### src/rtl/dpb_ppfifo_sched_pkg.sv
// Shared types for the dual-port-BRAM / ping-pong-FIFO transfer scheduler.
// Latency: n/a (types and constants only).
// Backpressure: n/a.
package dpb_ppfifo_sched_pkg;

    typedef enum logic [2:0] {
        ST_IDLE       = 3'd0,
        ST_ISSUE      = 3'd1,
        ST_WAIT_START = 3'd2,
        ST_WAIT_END   = 3'd3,
        ST_CANCEL     = 3'd4,
        ST_DONE       = 3'd5
    } state_t;

    typedef enum logic [1:0] {
        STS_OK       = 2'd0,
        STS_START_TO = 2'd1,
        STS_END_TO   = 2'd2
    } status_t;

    // Bit positions inside o_grant.
    localparam int GNT_WR = 0;
    localparam int GNT_RD = 1;

    // Round-robin pick: read wins when it is the only requester, or when
    // both are pending and read holds the priority token.
    function automatic logic pick_rd(input logic wr_req, input logic rd_req,
                                     input logic prio_rd);
        return rd_req && (!wr_req || prio_rd);
    endfunction

endpackage

### src/rtl/dpb_ppfifo_xfer_sched_sync_bit.sv
// Single-bit multi-flop synchronizer for a level from a foreign clock domain.
// Latency: STAGES clk cycles from d to q.
// Backpressure: none; free-running flop chain.
// Ports: clk/rst (sync, active-high), d async level in, q synchronized level out.
module sync_bit #(
    parameter int   STAGES  = 2,
    parameter logic RST_VAL = 1'b0
) (
    input  logic clk,
    input  logic rst,
    input  logic d,
    output logic q
);

    // Fewer than two stages is not a synchronizer; clamp silently.
    localparam int N = (STAGES < 2) ? 2 : STAGES;

    logic [N-1:0] sync_q;
    logic [N-1:0] sync_d;

    always_comb begin
        sync_d = {sync_q[N-2:0], d};
    end

    always_ff @(posedge clk) begin
        if (rst) begin
            sync_q <= {N{RST_VAL}};
        end else begin
            sync_q <= sync_d;
        end
    end

    assign q = sync_q[N-1];

endmodule

### src/rtl/dpb_ppfifo_xfer_sched.sv
// Control-side scheduler for the BRAM <-> PPFIFO adapter: round-robin grant,
// strobe/enable issue, completion tracking via the adapter idle flag, timeout cancel.
// Latency: ack 1 cycle after request is seen; strobe/enable 1 cycle after ack.
// Backpressure: requests are levels held until ack; a new grant waits for IDLE.
// Ports: i_wr_req/o_wr_ack, i_rd_req/o_rd_ack requester handshakes; i_timeout
// per-phase limit (0 = off); o_busy/o_grant/o_done/o_status transfer status;
// o_mem_2_ppfifo_stb, o_ppfifo_2_mem_en, o_cancel_write_stb, i_adapter_idle to adapter.
module dpb_ppfifo_xfer_sched
    import dpb_ppfifo_sched_pkg::*;
#(
    parameter int TIMEOUT_WIDTH = 24,
    parameter int SYNC_STAGES   = 2,
    parameter int CANCEL_HOLD   = 8
) (
    input  logic                     clk,
    input  logic                     rst,
    input  logic                     i_wr_req,
    output logic                     o_wr_ack,
    input  logic                     i_rd_req,
    output logic                     o_rd_ack,
    input  logic [TIMEOUT_WIDTH-1:0] i_timeout,
    output logic                     o_busy,
    output logic [1:0]               o_grant,
    output logic                     o_done,
    output logic [1:0]               o_status,
    output logic                     o_mem_2_ppfifo_stb,
    output logic                     o_ppfifo_2_mem_en,
    output logic                     o_cancel_write_stb,
    input  logic                     i_adapter_idle
);

    localparam logic [TIMEOUT_WIDTH-1:0] CNT_ONE  = TIMEOUT_WIDTH'(1);
    localparam logic [TIMEOUT_WIDTH-1:0] CNT_HOLD = TIMEOUT_WIDTH'(CANCEL_HOLD);

    logic idle_s;

    // The adapter shares rst and is idle after it, so the chain resets to 1.
    sync_bit #(
        .STAGES  (SYNC_STAGES),
        .RST_VAL (1'b1)
    ) u_idle_sync (
        .clk (clk),
        .rst (rst),
        .d   (i_adapter_idle),
        .q   (idle_s)
    );

    state_t                   state_q,   state_d;
    status_t                  sts_q,     sts_d;
    logic [TIMEOUT_WIDTH-1:0] cnt_q,     cnt_d;
    logic                     prio_rd_q, prio_rd_d;
    logic                     wr_ack_q,  wr_ack_d;
    logic                     rd_ack_q,  rd_ack_d;
    logic [1:0]               grant_q,   grant_d;
    logic                     busy_q,    busy_d;
    logic                     done_q,    done_d;
    logic [1:0]               status_q,  status_d;
    logic                     stb_q,     stb_d;
    logic                     en_q,      en_d;
    logic                     cancel_q,  cancel_d;

    logic                     rd_sel;
    logic                     timeout_hit;
    logic [TIMEOUT_WIDTH-1:0] cnt_dec;

    // A counter loaded with 0 never decrements and so never reads 1:
    // that is what makes i_timeout == 0 mean "no timeout".
    assign timeout_hit = (cnt_q == CNT_ONE);
    assign cnt_dec     = (cnt_q != '0) ? (cnt_q - CNT_ONE) : cnt_q;

    always_comb begin
        state_d   = state_q;
        sts_d     = sts_q;
        cnt_d     = cnt_q;
        prio_rd_d = prio_rd_q;
        grant_d   = grant_q;
        en_d      = en_q;
        wr_ack_d  = 1'b0;
        rd_ack_d  = 1'b0;
        done_d    = 1'b0;
        status_d  = STS_OK;
        stb_d     = 1'b0;
        cancel_d  = 1'b0;
        rd_sel    = 1'b0;

        case (state_q)
            ST_IDLE: begin
                if (i_wr_req || i_rd_req) begin
                    rd_sel   = pick_rd(i_wr_req, i_rd_req, prio_rd_q);
                    wr_ack_d = !rd_sel;
                    rd_ack_d = rd_sel;
                    grant_d  = rd_sel ? 2'b10 : 2'b01;
                    state_d  = ST_ISSUE;
                end
            end

            ST_ISSUE: begin
                if (grant_q[GNT_WR]) begin
                    stb_d = 1'b1;
                end else begin
                    en_d  = 1'b1;
                end
                cnt_d   = i_timeout;
                state_d = ST_WAIT_START;
            end

            ST_WAIT_START: begin
                // Adapter leaving idle is checked first so it beats a
                // timeout landing on the same cycle.
                if (!idle_s) begin
                    cnt_d   = i_timeout;
                    state_d = ST_WAIT_END;
                end else if (timeout_hit) begin
                    cancel_d = 1'b1;
                    en_d     = 1'b0;
                    sts_d    = STS_START_TO;
                    cnt_d    = CNT_HOLD;
                    state_d  = ST_CANCEL;
                end else begin
                    cnt_d = cnt_dec;
                end
            end

            ST_WAIT_END: begin
                if (idle_s) begin
                    en_d    = 1'b0;
                    sts_d   = STS_OK;
                    state_d = ST_DONE;
                end else if (timeout_hit) begin
                    cancel_d = 1'b1;
                    en_d     = 1'b0;
                    sts_d    = STS_END_TO;
                    cnt_d    = CNT_HOLD;
                    state_d  = ST_CANCEL;
                end else begin
                    cnt_d = cnt_dec;
                end
            end

            ST_CANCEL: begin
                // Counter now counts the post-cancel hold time.
                if (cnt_q <= CNT_ONE) begin
                    cnt_d   = '0;
                    state_d = ST_DONE;
                end else begin
                    cnt_d = cnt_dec;
                end
            end

            ST_DONE: begin
                done_d    = 1'b1;
                status_d  = sts_q;
                grant_d   = 2'b00;
                // Whoever just finished loses priority to the other side.
                prio_rd_d = grant_q[GNT_WR];
                cnt_d     = '0;
                state_d   = ST_IDLE;
            end

            default: begin
                grant_d = 2'b00;
                en_d    = 1'b0;
                state_d = ST_IDLE;
            end
        endcase

        busy_d = (state_d != ST_IDLE);
    end

    always_ff @(posedge clk) begin
        if (rst) begin
            state_q   <= ST_IDLE;
            sts_q     <= STS_OK;
            cnt_q     <= '0;
            prio_rd_q <= 1'b0;
            wr_ack_q  <= 1'b0;
            rd_ack_q  <= 1'b0;
            grant_q   <= 2'b00;
            busy_q    <= 1'b0;
            done_q    <= 1'b0;
            status_q  <= 2'b00;
            stb_q     <= 1'b0;
            en_q      <= 1'b0;
            cancel_q  <= 1'b0;
        end else begin
            state_q   <= state_d;
            sts_q     <= sts_d;
            cnt_q     <= cnt_d;
            prio_rd_q <= prio_rd_d;
            wr_ack_q  <= wr_ack_d;
            rd_ack_q  <= rd_ack_d;
            grant_q   <= grant_d;
            busy_q    <= busy_d;
            done_q    <= done_d;
            status_q  <= status_d;
            stb_q     <= stb_d;
            en_q      <= en_d;
            cancel_q  <= cancel_d;
        end
    end

    assign o_wr_ack           = wr_ack_q;
    assign o_rd_ack           = rd_ack_q;
    assign o_grant            = grant_q;
    assign o_busy             = busy_q;
    assign o_done             = done_q;
    assign o_status           = status_q;
    assign o_mem_2_ppfifo_stb = stb_q;
    assign o_ppfifo_2_mem_en  = en_q;
    assign o_cancel_write_stb = cancel_q;

endmodule

### config.mk
export PLATFORM = asap7
export DESIGN_NAME = dpb_ppfifo_xfer_sched
export DESIGN_NICKNAME = d
export VERILOG_FILES = /design/src/rtl/dpb_ppfifo_sched_pkg.sv /design/src/rtl/dpb_ppfifo_xfer_sched_sync_bit.sv /design/src/rtl/dpb_ppfifo_xfer_sched.sv
export SDC_FILE = /design/constraint.sdc
export NUM_CORES = 1
export LEC_CHECK = 0
export BUFFER_PORTS_ARGS = -buffer_cell BUFx3_ASAP7_75t_R
export CORE_UTILIZATION = 34
export CORNER = TC
export DETAILED_ROUTE_END_ITERATION = 10
export PLACE_DENSITY_LB_ADDON = 0.12
export SLEW_MARGIN = 20
export SYNTH_ARGS = -nofsm -noshare
export SYNTH_HDL_FRONTEND = slang
export SYNTH_SLANG_ARGS = --single-unit
### constraint.sdc
# times in ps, capacitances in fF
create_clock -name clk -period 310 [get_ports clk]
set_clock_uncertainty 5 [all_clocks]
set_input_delay 46.5 -clock clk [delete_from_list [all_inputs] [get_ports clk]]
set_output_delay 46.5 -clock clk [all_outputs]
set_load 5 [all_outputs]
* Word-level counts from Yosys, hierarchy flattened *
Index checks and enable logic that the tools add are counted.

storage, ports and cells
  logic and storage cells = 84
  memories = 0
  output and inout port bits = 11
  latch bits = 0
  bits in registers = 43
  ROM bits = 0
  memory bits (writable) = 0

cells by class
  order comparisons = 1
  reductions and logical operators = 19
  div/mod/pow operators = 0
  equality and inequality tests = 12
  muxes and demuxes = 31
  shift operators = 0
  bitwise logic cells = 6
  $mul = 0
  add/sub/neg operators = 1

operators by type and width
  kind                                                                               number
  24-bit 2-to-1 mux                                                                  5
  24-bit case mux with 5 select lines                                                1
  24-bit by 1-bit == test with 1-bit output, second input constant                   1
  24-bit by 1-bit less-or-equal comparator with 1-bit output, second input constant  1
  24-bit nonzero test                                                                1
  24-bit by 1-bit subtractor with 24-bit output, second input constant               1
  3-bit 2-to-1 mux                                                                   5
  3-bit case mux with 5 select lines                                                 1
  2-bit 2-to-1 mux                                                                   6
  1-bit 2-to-1 mux                                                                   9
  2-bit != test, second input constant                                               4
  2-bit case mux with 2 select lines                                                 2
  3-bit by 2-bit == test with 1-bit output, second input constant                    2
  3-bit == test, second input constant                                               2
  1-bit NOT                                                                          6
  3-bit OR reduction                                                                 2
  5-bit nonzero test                                                                 1
  1-bit case mux with 4 select lines                                                 1
  2-bit AND reduction                                                                2
  4-bit AND reduction                                                                1
  2-bit OR reduction                                                                 2
  4-bit OR reduction                                                                 1
  3-bit by 1-bit == test with 1-bit output, second input constant                    1
  3-bit logical NOT                                                                  1
  other kinds (9)                                                                    11

* Depth between registers and ports, before layout *
Gate-level depths: netlist of run 1.

  word-level depth = 6
  mapped depth = 8

* By module *
From an unflattened synthesis of run 1, not the netlist that was laid out.

unflattened totals
  cell total of the unflattened synthesis = 323
  area, all modules = 39.920 µm²

modules (own cells, without submodules)
  module                 sequential area each (µm²)  instances  cells each  area each (µm²)
  dpb_ppfifo_xfer_sched  11.956                      1          317         38.914
  sync_bit               0.583                       1          6           1.006

* Worst setup path after synthesis of run 1 *
Ideal clock, no wire load.

  path kind = reg2reg
  start = register cnt_q[2]
  end = register cnt_q[18]
  required time = 284.9 ps
  path buffers = 0
  setup slack = 0.1 ps
  arrival time = 284.8 ps
  stages on the path, launching flop included = 7
  path through = DFFHQNx1 -> AND5x2 -> AND4x2 -> AND4x1 -> AND3x4 -> OA21x2 -> OA211x2

between the ends
  word-level cells in the longest chain between the ends = 5
  elaborated cells between the ends (all ways) = 10
  classes of those cells = add/sub (1); order compare (1); eq/ne (1); mux (6); reduce/logical (1)

RTL lines
  item                                                                                  line                                                        text
  start: declaration                                                                    dpb_ppfifo_xfer_sched.sv:50                                 logic [TIMEOUT_WIDTH-1:0] cnt_q, cnt_d;
  start signal: assignment                                                              dpb_ppfifo_xfer_sched.sv:188                                cnt_q <= cnt_d;
  24-bit by 1-bit subtractor with 24-bit output or 24-bit nonzero test (tied branches)  dpb_ppfifo_xfer_sched.sv:69                                 assign cnt_dec = (cnt_q != '0) ? (cnt_q - CNT_ONE) : cnt_q;
  24-bit 2-to-1 mux                                                                     dpb_ppfifo_xfer_sched.sv:69
  24-bit 2-to-1 mux                                                                     dpb_ppfifo_xfer_sched.sv:113, dpb_ppfifo_xfer_sched.sv:129
  24-bit 2-to-1 mux, on equally long branches                                           dpb_ppfifo_xfer_sched.sv:125, dpb_ppfifo_xfer_sched.sv:110
  24-bit case mux with 5 select lines *                                                 dpb_ppfifo_xfer_sched.sv:86                                 case (state_q)

Every way passes the cells marked *; elsewhere a longest branch is shown, timed or not. The select of a mux whose other input is x is not followed.
A chain may end at the register's enable or synchronous reset.

* Worst setup path after layout of run 1 *
  start = register cnt_q[3]
  end = register cnt_q[18]

The elaborated chain is that of the path after synthesis.

==> qor.csv, run 1 <==
stage,metric,value,unit
detailed_routing,post-route ant nets,0,
worst_setup_path,WP buf/inv,0,
worst_setup_path,Worst EP arrival,345,ps
detailed_routing,routed length per instance,1.95,um
clock_tree,CTS Sinks,43,
clock_tree,CTS tree,built,
die,Die Area,163,um2
cells_and_area,nets,426,
clock_tree,root buf cell,BUFx4,
clock_tree,Clock transition at path regs,27,ps
sta,minimum clock period,303,ps
worst_setup_path,Reg2Reg Depth,6,
detailed_routing,Vias/cell,6.76,
die,Core Area,113,um2
hold_path,min-delay src,i_timeout[23],
hold_path,WHS Path Cells,3,
synthesis,Mapped Nets,341,
clock_tree,clock buffer count from CTS,5,
global_route,total congestion overflow,0,
detailed_routing,detailed-route wire length,928,um
detailed_routing,DRC viols,0,
global_route,pin count of the biggest net entering global routing,18,
sta,Fin. Hold Viols,0,
flow_run,Max-cap violations,0,
global_route,GRT Total Usage,6.92,%
global_route,first-pass GRT wire length,1.46,mm
detailed_routing,TritonRoute pass-1 iters,3,
global_route,vias in the first global route,2999,
sta,# setup viols final,0,
place,Post-Place Cell Area,47.4,um2
worst_setup_path,Max stage delay on crit path,71,ps
worst_setup_path,cell family with most CP delay,simple AND/OR/NAND/NOR gates,
worst_setup_path,worst-path maximum fanout,7,
place,DP Wirelength,685,um
detailed_routing,DRT iter0 DRCs,51,
worst_setup_path,critical path startpoint,cnt_q[3]$_SDFFE_PP0P_,
detailed_routing,wire length on M4,72,um
synthesis,syn avg cell area,0.126,um2
die,die height,12.8,um
synthesis,Synth Instances,312,
sta,Slew @ Worst Pin,103,ps
status,status,"finished, final reports clean",
place,# port buffers,39,
cells_and_area,design area,49.6,um2
synthesis,Ys Warns,1,
sta,Final Cycle Share,97.8,%
detailed_routing,Via Count,3216,
worst_setup_path,Startpoint Class,flip-flop,
cells_and_area,Util after Layout,43.9,%
cells_and_area,share of cells above drive strength 1,43.7,%
power,VDD IR max,5.65,mV
synthesis,count of cell types in the netlist,42,
detailed_routing,WL M2,401,um
hold_path,min-delay worst type,input port to flip-flop,
clock_tree,Clock Tree Buf Depth,2,
cells_and_area,Filler cells,622,
sta,minimum hold slack,1.49,ps
synthesis,register bit total from synthesis,43,
detailed_routing,top routing layer in use,M5,
synthesis,sequential share of the synthesized area,31.8,%
worst_setup_path,critical path class,flip-flop to flip-flop,
worst_setup_path,Crit path depth,6,
place,GPL Wtd Cong,0.534,
die,initial core utilization,34.9,%
detailed_routing,DR WL M3,434,um
cells_and_area,n_diodes,0,
worst_setup_path,critical-path cell list,AND5x2 > AND4x2 > AND4x1 > AND3x4 > OA21x2 > OA211x2,
cells_and_area,area delta synth->final,25.8,%
power,total power,997,uW
worst_setup_path,Worst Path Required,352,ps
sta,Pins Over Slew Limit,0,
die,I/O pin count,40,
synthesis,post-synthesis instance area,39.5,um2
worst_setup_path,endpoint class of the critical path,flip-flop,
sta,Slew HR,67.9,%
die,floorplan die width,12.8,um
worst_setup_path,slowest CP cell,DFFHQNx1,
power,Pleak,0.0461,uW
power,PD cells,20100,nW/um2
sta,Fmax achieved,3300,MHz
die,FP Rows,39,
clock_tree,"Clk Latency, worst-skew pair",59,ps
worst_setup_path,r2r startpoint,cnt_q[3]$_SDFFE_PP0P_,
clock_tree,H-tree lvl count,2,
per-stage QoR:
stage / setup TNS [ps] / worst slack (ps) / std cells
after CTS: 0 / 0.787 / 465
after floorplan: 0 / 0.0836 / 312
after global routing: -0.950 / -0.950 / 476
final: 0 / 6.87 / 476
after detailed placement: -0.875 / -0.719 / 456
after global placement: 0 / 3.16 / 456
final cells by class:
cell class | instances | area [um2] | area share, %
Inverter | 35 | 1.53 | 3.08
Clock inverter | 2 | 0.175 | 0.352
Sequential cell | 43 | 12.6 | 25.3
Multi-Input combinational cell | 218 | 24.0 | 48.4
Tap cell | 78 | 2.27 | 4.58
Timing Repair Buffer | 94 | 8.37 | 16.9
Clock buffer | 6 | 0.714 | 1.44
repair_timing:
action | CTS | global route
hold endpoints to repair | 1 | 1
resized for setup | 2 | 2
hold buffers | 1 | 1
endpoints found under the setup margin | 2 | 7
setup buffers | 0 | 8
pin swaps | 0 | 5
gates cloned | 0 | 2
synthesized netlist by cell type (all sizes together):
cell    number  area, um2
AND2        18       1.63
AND3        28       2.57
AND4        20       2.14
AND5         3      0.525
AO21        20       1.75
AO22         6      0.787
AO222        1      0.175
AO32         9       1.06
AOI21        7      0.816
AOI211       5      0.875
AOI22        2      0.292
AOI221       3      0.612
BUF         18       1.81
DFFHQN      43       12.5
INV         35       1.53
NAND2       22       1.92
NAND3        1      0.160
NOR2        11       1.02
NOR3         4      0.773
OA21        15       1.53
OA211        9       1.05
OA31         1      0.219
OAI21        2      0.233
OR2          3      0.262
OR3          9      0.802
OR4          5      0.510
OR5          2      0.233
XNOR2        9       1.46
XOR2         1      0.160
cells in the final DEF (no fill, tap or decap), types with 3 or more instances in the layout:
cell,n
AND4x2,7
NOR2x1,10
OR4x1,5
BUFx4,5
AND2x2,16
AO32x1,8
OA21x2,15
BUFx6f,3
AOI221x1,3
AOI211x1,5
BUFx3,89
NOR3x1,4
OR2x2,3
NAND2x1,22
AO21x1,20
AOI21x1,7
DFFHQNx1,42
XNOR2x2,8
OR3x1,7
AND4x1,13
INVx1,35
AO22x1,6
OA211x2,9
AND3x1,27
per-layer routing:
metal / global-route usage [%] / vias to the layer above
M1: - / 1292
M2: 16.7 / 1719
M3: 13.6 / 179
M4: 1.82 / 26
M5: 1.48 / 0
M6: 0 / 0
M7: 0 / -
cells by family after synthesis:
| logic type | share of synthesized area [%] |
|---|---|
| xor gates and xnor gates | 4.10 |
| DFF | 31.8 |
| buffers and inverters | 8.46 |
| and+or+nand+nor | 31.8 |
| AOI/OAI and AO/OA | 23.8 |
path summary, 6_finish.rpt:
check / end / slack, ps
min reg2reg: u_idle_sync.sync_q[1]$_SDFF_PP1_ / 40
min: cnt_q[23]$_SDFFE_PP0P_ / 1
max reg2reg: cnt_q[18]$_SDFFE_PP0P_ / 7
max: cnt_q[18]$_SDFFE_PP0P_ / 7
state kept, by name (all words and copies together) (netlist names):
name and flops:
o_busy 1, o_mem_2_ppfifo_stb 1, sts_q 2, o_cancel_write_stb 1, state_q 3, o_rd_ack 1, u_idle_sync.sync_q 2, o_wr_ack 1
o_grant 2, o_done 1, o_status 2, cnt_q 24, o_ppfifo_2_mem_en 1, prio_rd_q 1
tightest hold or removal path, cell delays in order:
cell     delay, ps
BUFx3           14
NAND2x1         12
AOI21x1          9
where the power goes:
| group | total [uW] | internal [uW] | switching [uW] |
|---|---|---|---|
| logic | 640 | 337 | 303 |
| registers | 251 | 221 | 30.2 |
| clock network | 106 | 46.2 | 60.1 |
| total | 997 | 604 | 393 |
(Power assumes the default switching activity.)
==> run 2: changes to the inputs <==
- clock period: 310 -> 390 ps (I/O delays scaled with it)
==> qor.csv, run 2 (same netlist as run 1, synthesis figures left out) <==
stage,metric,value,unit
place,dpl cells,418,
global_route,M2 usage,15.7,%
worst_setup_path,endpoint class of the critical path,flip-flop,
die,Die Area,163,um2
detailed_routing,TritonRoute pass-1 iters,3,
sta,Fin. Hold Viols,0,
place,GPL Wtd Cong,0.541,
clock_tree,clock buffer count from CTS,5,
detailed_routing,routed length per instance,2.04,um
sta,Final Cycle Share,86.8,%
cells_and_area,most frequent cells in the layout,"BUFx3 (46), DFFHQNx1 (43), INVx1 (35)",
power,total power,707,uW
global_route,M4 Use GR,2.74,%
cells_and_area,n_diodes,0,
worst_setup_path,Worst Path Required,430,ps
sta,Slew HR,66.3,%
power,clock share of power,11.5,%
sta,Slew @ Worst Pin,108,ps
power,PD cells,15800,nW/um2
power,Pleak,0.0379,uW
power,Logic pwr share,58.0,%
power,VDD IR max,4.83,mV
detailed_routing,detailed-route wire length,868,um
worst_setup_path,critical-path cell list,INVx1 > OR3x2 > AND2x4 > OA31x2 > OR3x1 > AOI221x1,
sta,total negative slack,0,ps
global_route,GRT Total Usage,6.53,%
die,initial core utilization,34.9,%
place,# port buffers,39,
clock_tree,Clock Tree Buf Depth,2,
cells_and_area,Reg with most FFs,cnt_q,
worst_setup_path,critical path class,flip-flop to flip-flop,
global_route,pin count of the biggest net entering global routing,19,
cells_and_area,share of cells above drive strength 1,35.2,%
worst_setup_path,Max stage delay on crit path,99,ps
cells_and_area,Non-Filler Instances,425,
die,FP Rows,39,
power,switching part of the total,40.6,%
power,Internal Pwr Total,420,uW
clock_tree,"Clk Latency, worst-skew pair",59,ps
worst_setup_path,worst-path maximum fanout,14,
clock_tree,# hold bufs at CTS,0,
place,Setup WS pre-CTS,55.6,ps
global_route,first-pass GRT wire length,1.33,mm
power,sequential share of power,30.5,%
sta,Pins Over Slew Limit,0,
worst_setup_path,slowest CP cell,DFFHQNx1,
clock_tree,PostCTS Resize Cnt,0,
global_route,total congestion overflow,0,
detailed_routing,post-route ant nets,0,
sta,# setup viols final,0,
cells_and_area,max reg flops,24,
cells_and_area,area delta synth->final,13.5,%
power,NetSw,287,uW
detailed_routing,DRC viols,0,
sta,minimum clock period,338,ps
die,die height,12.8,um
cells_and_area,nets,376,
cells_and_area,Largest regs,"cnt_q x24, state_q x3",
sta,minimum hold slack,12.0,ps
cells_and_area,Filler cells,583,
clock_tree,CTS Sinks,43,
detailed_routing,DRT iter0 DRCs,88,
clock_tree,Clock transition at path regs,26,ps
status,status,"finished, final reports clean",
cells_and_area,"commonest non-fill, non-tap cell in the layout",BUFx3,
hold_path,min-delay worst type,input port to flip-flop,
global_route,vias in the first global route,2629,
clock_tree,H-tree lvl count,2,
sta,Fmax achieved,2960,MHz
worst_setup_path,Startpoint Class,flip-flop,
worst_setup_path,Worst EP arrival,379,ps
sta,final worst-path setup slack,51.6,ps
place,DP Wirelength,640,um
detailed_routing,Vias/cell,6.93,
detailed_routing,Via Count,2947,
die,floorplan die width,12.8,um
die,I/O pin count,40,
clock_tree,root buf cell,BUFx4,
flow_run,Max-cap violations,0,
clock_tree,CTS tree,built,
global_route,gr busiest metal,M2,
global_route,M3 GRT Util,11.9,%
die,Core Area,113,um2
sta,RSZ-0062 raised after global routing,no,
clock_tree,Post-CTS Setup Inserts,0,
[run 2: critical path: cells and delay by family (launching register included)]
family	cells	cell delay, ps
AOI/OAI and AO/OA	2	59
buffers and inverters	1	35
DFF	1	99
and+or+nand+nor	3	124
[run 2: stage by stage]
stage	utilization (%)	area (um2)
floorplan	-	39.5
global placement	38.8	43.9
detailed placement	38.8	43.9
CTS	39.6	44.8
global route	39.6	44.8
finish	39.6	44.8
[run 2: final cells by class]
| class | count | area [um2] | share of cell area (%) |
|---|---|---|---|
| inverter | 35 | 1.53 | 3.42 |
| clock buffer | 7 | 0.831 | 1.86 |
| multi-input combinational | 216 | 23.6 | 52.7 |
| timing repair buffer | 46 | 4.02 | 8.99 |
| sequential | 43 | 12.5 | 28.0 |
| tap | 78 | 2.27 | 5.08 |
[run 2: final timing paths]
path | start | end | slack, ps | cells after the start
setup / recovery | state_q[2]$_SDFF_PP0_ | cnt_q[22]$_SDFFE_PP0P_ | 52 | 6
hold / removal | i_timeout[20] | cnt_q[20]$_SDFFE_PP0P_ | 12 | 3
setup reg to reg | state_q[2]$_SDFF_PP0_ | cnt_q[22]$_SDFFE_PP0P_ | 52 | 6
hold reg to reg | u_idle_sync.sync_q[0]$_SDFF_PP1_ | u_idle_sync.sync_q[1]$_SDFF_PP1_ | 41 | 1
[run 2: per-layer routing]
layer	up-vias	wire length (um)	share of wire, %
M7	-	0	0
M6	0	0	0
M5	0	23	2.6
M4	25	66	7.6
M3	147	392	45
M2	1589	386	44
M1	1186	-	-
[run 2: power groups by stage]
stage	registers (uW)	logic (uW)	clock network (uW)
2_1_floorplan	208	386	0
3_3_place_gp	222	410	0
3_5_place_dp	222	408	0
4_1_cts	216	410	84.0
5_1_grt	219	427	87.6
6_report	216	410	81.3
==> run 3: changes to the inputs <==
- CORE_UTILIZATION: 34 -> 43
- MAX_ROUTING_LAYER: unset -> M5
==> qor.csv, run 3 (same netlist as run 1, synthesis figures left out) <==
stage,metric,value,unit
status,status,"finished, final reports clean",
power,switching part of the total,40.4,%
sta,Pins Over Slew Limit,0,
clock_tree,clock buffer count from CTS,5,
worst_setup_path,Worst Path Required,426,ps
detailed_routing,Vias/cell,7.09,
power,NetSw,288,uW
sta,Slew HR,66.0,%
global_route,first-pass GRT wire length,1.30,mm
worst_setup_path,critical path class,flip-flop to flip-flop,
sta,final worst-path setup slack,45.1,ps
die,I/O pin count,40,
cells_and_area,Reg with most FFs,cnt_q,
place,DP Wirelength,599,um
clock_tree,Post-CTS Setup Inserts,0,
worst_setup_path,Startpoint Class,flip-flop,
clock_tree,Clock transition at path regs,41,ps
detailed_routing,detailed-route wire length,811,um
global_route,pin count of the biggest net entering global routing,20,
place,dpl cells,407,
place,Setup WS pre-CTS,56.9,ps
place,# port buffers,39,
sta,RSZ-0062 raised after global routing,no,
power,PD cells,16000,nW/um2
power,Internal Pwr Total,425,uW
cells_and_area,max reg flops,24,
die,floorplan die width,11.6,um
worst_setup_path,endpoint class of the critical path,flip-flop,
sta,Fin. Hold Viols,0,
power,clock share of power,12.7,%
detailed_routing,DRT iter0 DRCs,93,
detailed_routing,TritonRoute pass-1 iters,4,
clock_tree,root buf cell,BUFx2,
place,GPL Wtd Cong,0.617,
cells_and_area,Non-Filler Instances,415,
sta,Slew @ Worst Pin,109,ps
detailed_routing,DRC viols,0,
cells_and_area,n_diodes,0,
power,VDD IR max,3.57,mV
sta,minimum clock period,345,ps
worst_setup_path,Worst EP arrival,380,ps
cells_and_area,Largest regs,"cnt_q x24, state_q x3",
global_route,vias in the first global route,2667,
clock_tree,CTS Sinks,43,
cells_and_area,Filler cells,486,
sta,Final Cycle Share,88.4,%
power,sequential share of power,30.1,%
clock_tree,PostCTS Resize Cnt,0,
die,Die Area,134,um2
power,Logic pwr share,57.1,%
clock_tree,Clock Tree Buf Depth,2,
detailed_routing,post-route ant nets,0,
hold_path,min-delay worst type,input port to flip-flop,
die,Core Area,89.8,um2
detailed_routing,routed length per instance,1.95,um
die,FP Rows,35,
sta,# setup viols final,0,
cells_and_area,share of cells above drive strength 1,34.8,%
clock_tree,"Clk Latency, worst-skew pair",56,ps
sta,total negative slack,0,ps
sta,minimum hold slack,11.1,ps
clock_tree,# hold bufs at CTS,0,
clock_tree,CTS tree,built,
worst_setup_path,worst-path maximum fanout,14,
clock_tree,H-tree lvl count,2,
die,initial core utilization,43.9,%
power,total power,713,uW
cells_and_area,area delta synth->final,12.8,%
flow_run,Max-cap violations,0,
power,Pleak,0.0379,uW
global_route,GRT Total Usage,9.73,%
detailed_routing,Via Count,2942,
global_route,total congestion overflow,0,
die,die height,11.6,um
cells_and_area,most frequent cells in the layout,"DFFHQNx1 (43), BUFx3 (43), INVx1 (35)",
cells_and_area,nets,373,
sta,Fmax achieved,2900,MHz
-- run 3: cell types whose count changed in the layout (fill, tap and decap cells not counted) --
cell,change
BUFx10,-1
BUFx4,-5
BUFx4f,+1
BUFx2,+5
BUFx3,-3
BUFx24,+1
-- run 3: path summary, 6_finish.rpt --
check	from	to	slack (ps)	depth (start not counted)
worst min register to register	u_idle_sync.sync_q[0]$_SDFF_PP1_	u_idle_sync.sync_q[1]$_SDFF_PP1_	39	1
worst max-delay path	state_q[2]$_SDFF_PP0_	cnt_q[17]$_SDFFE_PP0P_	45	6
worst max register to register	state_q[2]$_SDFF_PP0_	cnt_q[17]$_SDFFE_PP0P_	45	6
worst min-delay path	i_adapter_idle	u_idle_sync.sync_q[0]$_SDFF_PP1_	11	2
-- run 3: power by group through the flow --
stage	combinational (uW)	clock, uW	sequential, uW
final	408	90.8	215
after floorplan	386	0	208
after detailed placement	405	0	221
after global placement	404	0	221
after global routing	426	96.8	218
after CTS	407	93.0	215
-- run 3: area by class of cell --
class	count	area (um2)	share of cell area (%)
Clock buffer	8	1.04	2.33
Inverter	35	1.53	3.44
Multi-Input combinational cell	216	23.6	53.0
Sequential cell	43	12.5	28.2
Tap cell	70	2.04	4.59
Timing Repair Buffer	43	3.76	8.46
-- run 3: critical path: stages, from the launching register on --
cell      delay, ps
DFFHQNx1        103
INVx1            34
OR3x2            52
AND2x4           31
OA31x2           44
OR3x1            38
AOI221x1         17
-- run 3: per-stage QoR --
stage	util, %	cell area [um2]
2_1_floorplan	-	39.5
3_3_place_gp	48.4	43.4
3_5_place_dp	48.4	43.4
4_1_cts	49.5	44.5
5_1_grt	49.5	44.5
6_report	49.5	44.5
-- run 3: layer usage --
| layer | track usage [%] | wire, um |
|---|---|---|
| M2 | 18.3 | 366 |
| M6 | - | 0 |
| M3 | 14.5 | 369 |
| M7 | - | 0 |
| M4 | 1.87 | 55 |
| M5 | 1.69 | 20 |
